==> src/rtl/add_accumulator.sv <==
// Streaming accumulator driving a carry-skip adder core.
// Sums a handshaked operand stream and returns the total with sticky flags.
module CSA #(
    parameter int N = 32
) (
    input  logic [N-1:0] a,
    input  logic [N-1:0] b,
    input  logic         cin,
    output logic [N-1:0] sum,
    output logic         cout,
    output logic         overflow
);
    localparam int NB = N / 4;

    // 4-bit ripple blocks; a fully propagating block passes its carry-in straight through
    always_comb begin
        logic c;
        logic rc;
        logic p;
        logic pall;
        int   k;
        sum = '0;
        c   = cin;
        for (int g = 0; g < NB; g++) begin
            rc   = c;
            pall = 1'b1;
            for (int i = 0; i < 4; i++) begin
                k      = 4 * g + i;
                p      = a[k] ^ b[k];
                sum[k] = p ^ rc;
                rc     = (a[k] & b[k]) | (p & rc);
                pall   = pall & p;
            end
            c = pall ? c : rc;
        end
        cout = c;
    end

    assign overflow = (a[N-1] == b[N-1]) && (sum[N-1] != a[N-1]);
endmodule

module add_accumulator #(
    parameter int N     = 32,
    parameter int CNT_W = 8
) (
    input  logic             clk,
    input  logic             rst,
    input  logic             start,
    input  logic [N-1:0]     init,
    input  logic             clear,
    input  logic             in_valid,
    output logic             in_ready,
    input  logic [N-1:0]     in_data,
    input  logic             in_sub,
    input  logic             in_last,
    output logic             out_valid,
    input  logic             out_ready,
    output logic [N-1:0]     acc_out,
    output logic             carry_flag,
    output logic             ovf_flag,
    output logic [CNT_W-1:0] count
);
    typedef enum logic [1:0] {
        IDLE  = 2'd0,
        ACCUM = 2'd1,
        DONE  = 2'd2
    } state_t;

    state_t state, state_d;

    logic [N-1:0] b_op;
    logic [N-1:0] sum;
    logic         cout;
    logic         overflow;
    logic         hs;

    assign b_op = in_sub ? ~in_data : in_data;

    CSA #(.N(N)) u_csa (
        .a        (acc_out),
        .b        (b_op),
        .cin      (in_sub),
        .sum      (sum),
        .cout     (cout),
        .overflow (overflow)
    );

    assign in_ready  = (state == ACCUM);
    assign out_valid = (state == DONE);
    assign hs        = in_valid & in_ready;

    always_ff @(posedge clk or posedge rst) begin
        if (rst) state <= IDLE;
        else     state <= state_d;
    end

    always_comb begin
        state_d = state;
        if (clear) begin
            state_d = IDLE;
        end else begin
            unique case (state)
                IDLE:    if (start) state_d = ACCUM;
                ACCUM:   if (hs && in_last) state_d = DONE;
                DONE:    if (out_ready) state_d = IDLE;
                default: state_d = IDLE;
            endcase
        end
    end

    always_ff @(posedge clk or posedge rst) begin
        if (rst) begin
            acc_out    <= '0;
            carry_flag <= 1'b0;
            ovf_flag   <= 1'b0;
            count      <= '0;
        end else if (clear) begin
            acc_out    <= '0;
            carry_flag <= 1'b0;
            ovf_flag   <= 1'b0;
            count      <= '0;
        end else if (state == IDLE && start) begin
            acc_out    <= init;
            carry_flag <= 1'b0;
            ovf_flag   <= 1'b0;
            count      <= '0;
        end else if (hs) begin
            acc_out    <= sum;
            carry_flag <= carry_flag | cout;
            ovf_flag   <= ovf_flag | overflow;
            if (count != {CNT_W{1'b1}}) count <= count + 1'b1;
        end
    end
endmodule

==> config.mk <==
export PLATFORM = ihp-sg13g2
export DESIGN_NAME = add_accumulator
export DESIGN_NICKNAME = d
export VERILOG_FILES = /design/src/rtl/add_accumulator.sv
export SDC_FILE = /design/constraint.sdc
export NUM_CORES = 1
export LEC_CHECK = 0
export ABC_AREA = 1
export BUFFER_PORTS_ARGS = -buffer_cell sg13g2_buf_2
export CORE_MARGIN = 20
export CORE_UTILIZATION = 54
export DETAILED_ROUTE_END_ITERATION = 8
export GPL_TIMING_DRIVEN = 0
export PLACE_DENSITY = 0.94
export SYNTH_ARGS = -nofsm -noshare
export SYNTH_HDL_FRONTEND = slang
export SYNTH_HIERARCHICAL = 1
export SYNTH_SLANG_ARGS = --single-unit
==> constraint.sdc <==
create_clock -name clk -period 6.1 [get_ports clk]
set_input_delay 1.22 -clock clk [delete_from_list [all_inputs] [get_ports clk]]
set_output_delay 1.22 -clock clk [all_outputs]
set_load 0.1 [all_outputs]
Word level (Yosys, flattened, before mapping):

Index checks and enable logic that the tools add are counted.

* $add $sub $neg: 1
* equal/unequal tests: 8
* mux-type cells: 27
* bitwise operators: 188
* reductions and logical operators: 8

Operators by type and width (count)
* two-way mux 32 bit: 4
* AND 1 bit: 89
* XOR 1 bit: 64
* bitwise OR 1 bit: 34
* two-way mux 8 bit: 4
* NOT 32 bit: 1
* two-way mux 1 bit: 14
* adder 8 x 1 -> 8 bit (second input constant): 1
* two-way mux 2 bit: 4
* inequality test 8 bit (second input constant): 1
* inequality test 3 x 2 -> 1 bit (second input constant): 2
* case mux 2 bit (3 select lines): 1
* nonzero test 3 bit: 2
* logical AND 1 bit: 3
* inequality test 3 bit (second input constant): 1
* AND reduction 3 bit: 1
* == test 2 x 1 -> 1 bit (second input constant): 1
* == test 2 bit (second input constant): 1
* logical NOT 2 bit: 1
* AND reduction 2 bit: 1
* == test 1 bit: 1
* inequality test 1 bit: 1

* register bits: 44
* input bits: 72
* output and inout bits: 44
* logic and storage cells: 237

Logic depth before layout (Yosys ltp):

* depth in word-level cells: 79
* depth in mapped cells: 69
* gate-level depth less buffers: 68

Cells and area by module:

Netlist, hierarchy kept.

Modules (own cells, without submodules)
* add_accumulator: times used 1, cells an instance 288, area each 4476.1 sq um, sequential area each 2155.5 sq um
* CSA: times used 1, cells an instance 170, area each 1899.7 sq um, sequential area each 0.0 sq um

Least setup slack after synthesis:

No wires, ideal clock.

* kind: input to register
* from: input port in_sub
* to: register acc_out[31]
* setup time: 0.123 ns
* data arrival time: 4.980 ns
* path slack: 0.997 ns
* stages: 69
* path through: buf_1 > buf_1 > xor2_1 > xor2_1 > nand2_1 > nand2_2 > nand2_2 > nand2_2 > nand2_2 > nand2_2 > nand2_2 > nand2_2 > nand2_2 > nand2_2 > nand2_2 > nand2_2 > nand2_2 > nand2_2 > (+33 left out) > nand2_2 > nand2_2 > nand2_2 > nand2_2 > nand2_2 > nand2_2 > nand2_2 > nand2_2 > nand2_2 > nand2_2 > nand2_2 > nand2_2 > nand2_2 > nand2_1 > nand2_1 > nand2b_1 > o21ai_1 > o21ai_1

RTL lines
* start, declared: line 54 `input logic in_sub,`
* two-way mux 32 bit (*): line 77 `assign b_op = in_sub ? ~in_data : in_data;`
* named net b_op[1]: line 71 `logic [N-1:0] b_op;`
* XOR 1 bit: line 29 `p = a[k] ^ b[k];`
* AND 1 bit: line 31 `rc = (a[k] & b[k]) | (p & rc);`
* bitwise OR 1 bit: line 31
* AND 1 bit: line 31
* bitwise OR 1 bit: line 31
* AND 1 bit: line 31
* (+59 left out)
* bitwise OR 1 bit (*): line 31
* AND 1 bit (*): line 31
* bitwise OR 1 bit (*): line 31
* XOR 1 bit (*): line 30 `sum[k] = p ^ rc;`
* named net sum[31]: line 72 `logic [N-1:0] sum;`
* two-way mux 32 bit (*): line 127 `end else if (hs) begin`
* two-way mux 32 bit (*): line 122 `end else if (state == IDLE && start) begin`
* two-way mux 32 bit (*): line 117 `end else if (clear) begin`
* end signal, assigned: line 123 `acc_out <= init;`
* end signal, assigned: line 128 `acc_out <= sum;`
* end, declared: line 58 `output logic [N-1:0] acc_out,`

The timed path passes the listed nets; every way through them passes the cells marked *. The select of a mux whose other input is x is not followed.
A chain may end at the register's enable or synchronous reset.

Worst setup path in the final report:

Same ends and word-level chain as after synthesis.

==> impl_metrics.csv <==
group,metric,value,unit
power,p_leak,274,nW
synthesis,synth_xor_xnor_area_share,22.3,%
setup_path,cp_top_family,"simple AND/OR/NAND/NOR gates",
synthesis,synth-compound-area-share,9.96,%
sta,fin_crit,5640,ps
setup_path,cp-start-kind,"primary input",
setup_path,path_common_cell,"nand2_2",
power,report.power.total,1.35,mW
finish,nets,679,
sta,timing.fmax,177,MHz
power,powerDensity,175,nW/um^2
synthesis,synth_cell_types,22,
floorplan,die_h,149,um
detailed_routing,dr_wl_metal3,5830,um
sta,fin_tns_setup,0,ps
job,max_cap_viol_count,0,
floorplan,tapCellCount,0,
finish,antenna_cells,0,
setup_path,worst-path-max-fanout,8,
min_path,min_path_type,"flip-flop to flip-flop",
synthesis,synthFlopType,"dfrbpq_1",
detailed_routing,wl_metal2,8640,um
synthesis,synthMuxAreaShare,0,%
setup_path,worstSetupPathType,"primary input to flip-flop",
clock_tree,numCtsBuffers,9,
setup_path,cp_num_buf_inv,4,
clock_tree,cts_resized,0,
floorplan,dieArea,22100,um^2
run_status,status,"finished, final reports clean",
setup_path,crit_path_max_incr_delay,260,ps
detailed_routing,num_vias,3347,
sta,layout_worst_path_cycle_share,92.5,%
synthesis,ys_seq_area_share,33.8,%
synthesis,yosys.area_share.simple,30.3,%
synthesis,synthesis.area,6380,um^2
detailed_routing,wl_metal4,404,um
sta,rsz0062_at_grt,"false",
sta,setup_viol,0,
floorplan,num_io_pins,116,
setup_path,slowest_stage,"buf_1",
synthesis,yosys_warnings,4,
synthesis,synth.net_count,530,
synthesis,synth_top_area_share,33.8,%
setup_path,critPathRequiredTime,6190,ps
floorplan,coreArea,11500,um^2
detailed_routing,drc,0,
detailed_routing,first_iter_violations,183,
finish,fill_cells,629,
clock_tree,cts.clk_slew.worst_paths,50,ps
clock_tree,postCtsSetupBuffers,0,
sta,maxSlewHeadroom,88.9,%
synthesis,synthCells,458,
finish,drive_gt1_share,33.3,%
global_route,grt-ovfl-total,0,
setup_path,cp.arrival,5730,ps
global_route,grt_pass1_vias,3470,
clock_tree,clock_latency,230,ps
synthesis,synth_comb_area_leader,"simple AND/OR/NAND/NOR gates",
global_route,grt_usage,9.22,%
clock_tree,cts_tree,"built",
placement,globalplace.congestion,0.541,
placement,hpwl,12400,um
synthesis,synth_seq_cells,44,
synthesis,synth_common_cells,"xor2_1, nand2_1, o21ai_1",
sta,slew_violations,0,
clock_tree,numClockSinks,44,
detailed_routing,drt-total-wl,14900,um
placement,numPortBuffers,115,
synthesis,syn_area_per_cell,13.9,um^2
floorplan,fp.dieW,149,um
floorplan,std_cell_rows,28,
synthesis,yosysMostFrequentCell,"xor2_1",
setup_path,cp-end-kind,"flip-flop",
clock_tree,cts_root_buf,"buf_4",
global_route,grt_first_pass_wirelength,22900,um
sta,hold_viol_final,0,
detailed_routing,drt-wirelength-per-cell,24.4,um
global_route,antenna_found_initial,0,
finish,area_growth,21.4,%
detailed_routing,routed_via_density,5.50,
global_route,grt_max_degree,9,
clock_tree,cts-hold-fix-buffers,0,
detailed_routing,ant_nets,0,
clock_tree,htree_num_levels,3,
detailed_routing,drtPass1Iterations,4,
sta,hold_slack,291,ps
power,irDropWorstVdd,2.94,mV
sta,drv_fanout,0,
synthesis,yosysTopAreaCell,"dfrbpq_1",
sta,final.setup_skew,6.43,ps
floorplan,initial_utilization,55.5,%
clock_tree,clockBufferDepth,2,
synthesis,synth_area_leaders,"dfrbpq_1, xor2_1, nand2_2",
sta,worst_pin_slew,279,ps
[report_power, final]
| group | switching, mW | internal, mW |
|---|---|---|
| sequential | 0.0454 | 0.475 |
| combinational | 0.460 | 0.247 |
| clock | 0.0682 | 0.0563 |
| total | 0.574 | 0.778 |
[placed cells by master, fill, tap and decap left out, drive strengths merged]
cell / synthesis / layout
nand2b: 34 / 34
nand3b: 1 / 1
nand3: 10 / 10
xnor2: 5 / 5
dfrbpq: 44 / 44
nand2: 153 / 153
xor2: 93 / 93
buf: 18 / 165
o21ai: 65 / 65
nand4: 1 / 1
a21oi: 5 / 5
nor2b: 7 / 7
inv: 11 / 15
nor2: 11 / 11
[final cells by class]
| cell class | count | area, um^2 | share of cell area (%) |
|---|---|---|---|
| Multi-Input combinational cell | 385 | 3990 | 51.5 |
| Sequential cell | 44 | 2160 | 27.9 |
| Timing Repair Buffer | 138 | 1210 | 15.6 |
| Buffer | 18 | 165 | 2.13 |
| Clock buffer | 9 | 131 | 1.69 |
| Inverter | 11 | 68.9 | 0.891 |
| Clock inverter | 4 | 21.8 | 0.281 |
[metal layers]
layer / track usage [%] / share of wire (%)
Metal5: 0 / 0
Metal4: 0.0212 / 2.7
Metal3: 12.9 / 39
Metal2: 25.6 / 58
[worst register-to-register path, delay by kind of cell, from the launching register on]
kind	cells	stage delay, ps
flip-flops	1	220
AO/OA/AOI/OAI	3	270
AND/OR/NAND/NOR	63	3390
[worst paths after layout]
| check | start | to | slack, ps | cells after the start |
|---|---|---|---|---|
| hold reg to reg | ovf_flag | ovf_flag | 290 | 2 |
| setup / recovery | in_sub | acc_out[31] | 460 | 70 |
| min in group asynchronous | rst | acc_out[2] | 1400 | 3 |
| max in group asynchronous | rst | acc_out[14] | 4350 | 4 |
| hold / removal | ovf_flag | ovf_flag | 290 | 2 |
| setup reg to reg | acc_out[0] | acc_out[31] | 2100 | 66 |
[registers in the layout, summed over array words and instances (netlist names)]
register,count
acc_out,32
count,8
carry_flag,1
ovf_flag,1
state,2
[through the flow]
stage          cells  worst slack, ps  cell area (um^2)  utilization, %
2_1_floorplan    458              997              6380               -
3_3_place_gp     573              584              7420            64.6
3_5_place_dp     596              270              7590            66.1
4_1_cts          609              490              7740            67.4
5_1_grt          609             25.6              7740            67.4
6_report         609              456              7740            67.4
[kinds of logic after synthesis]
logic type / Yosys count
buf+inv: 29
flops: 44
simple gates: 217
xor+xnor: 98
compound gates: 70
(Power assumes the default switching activity.)
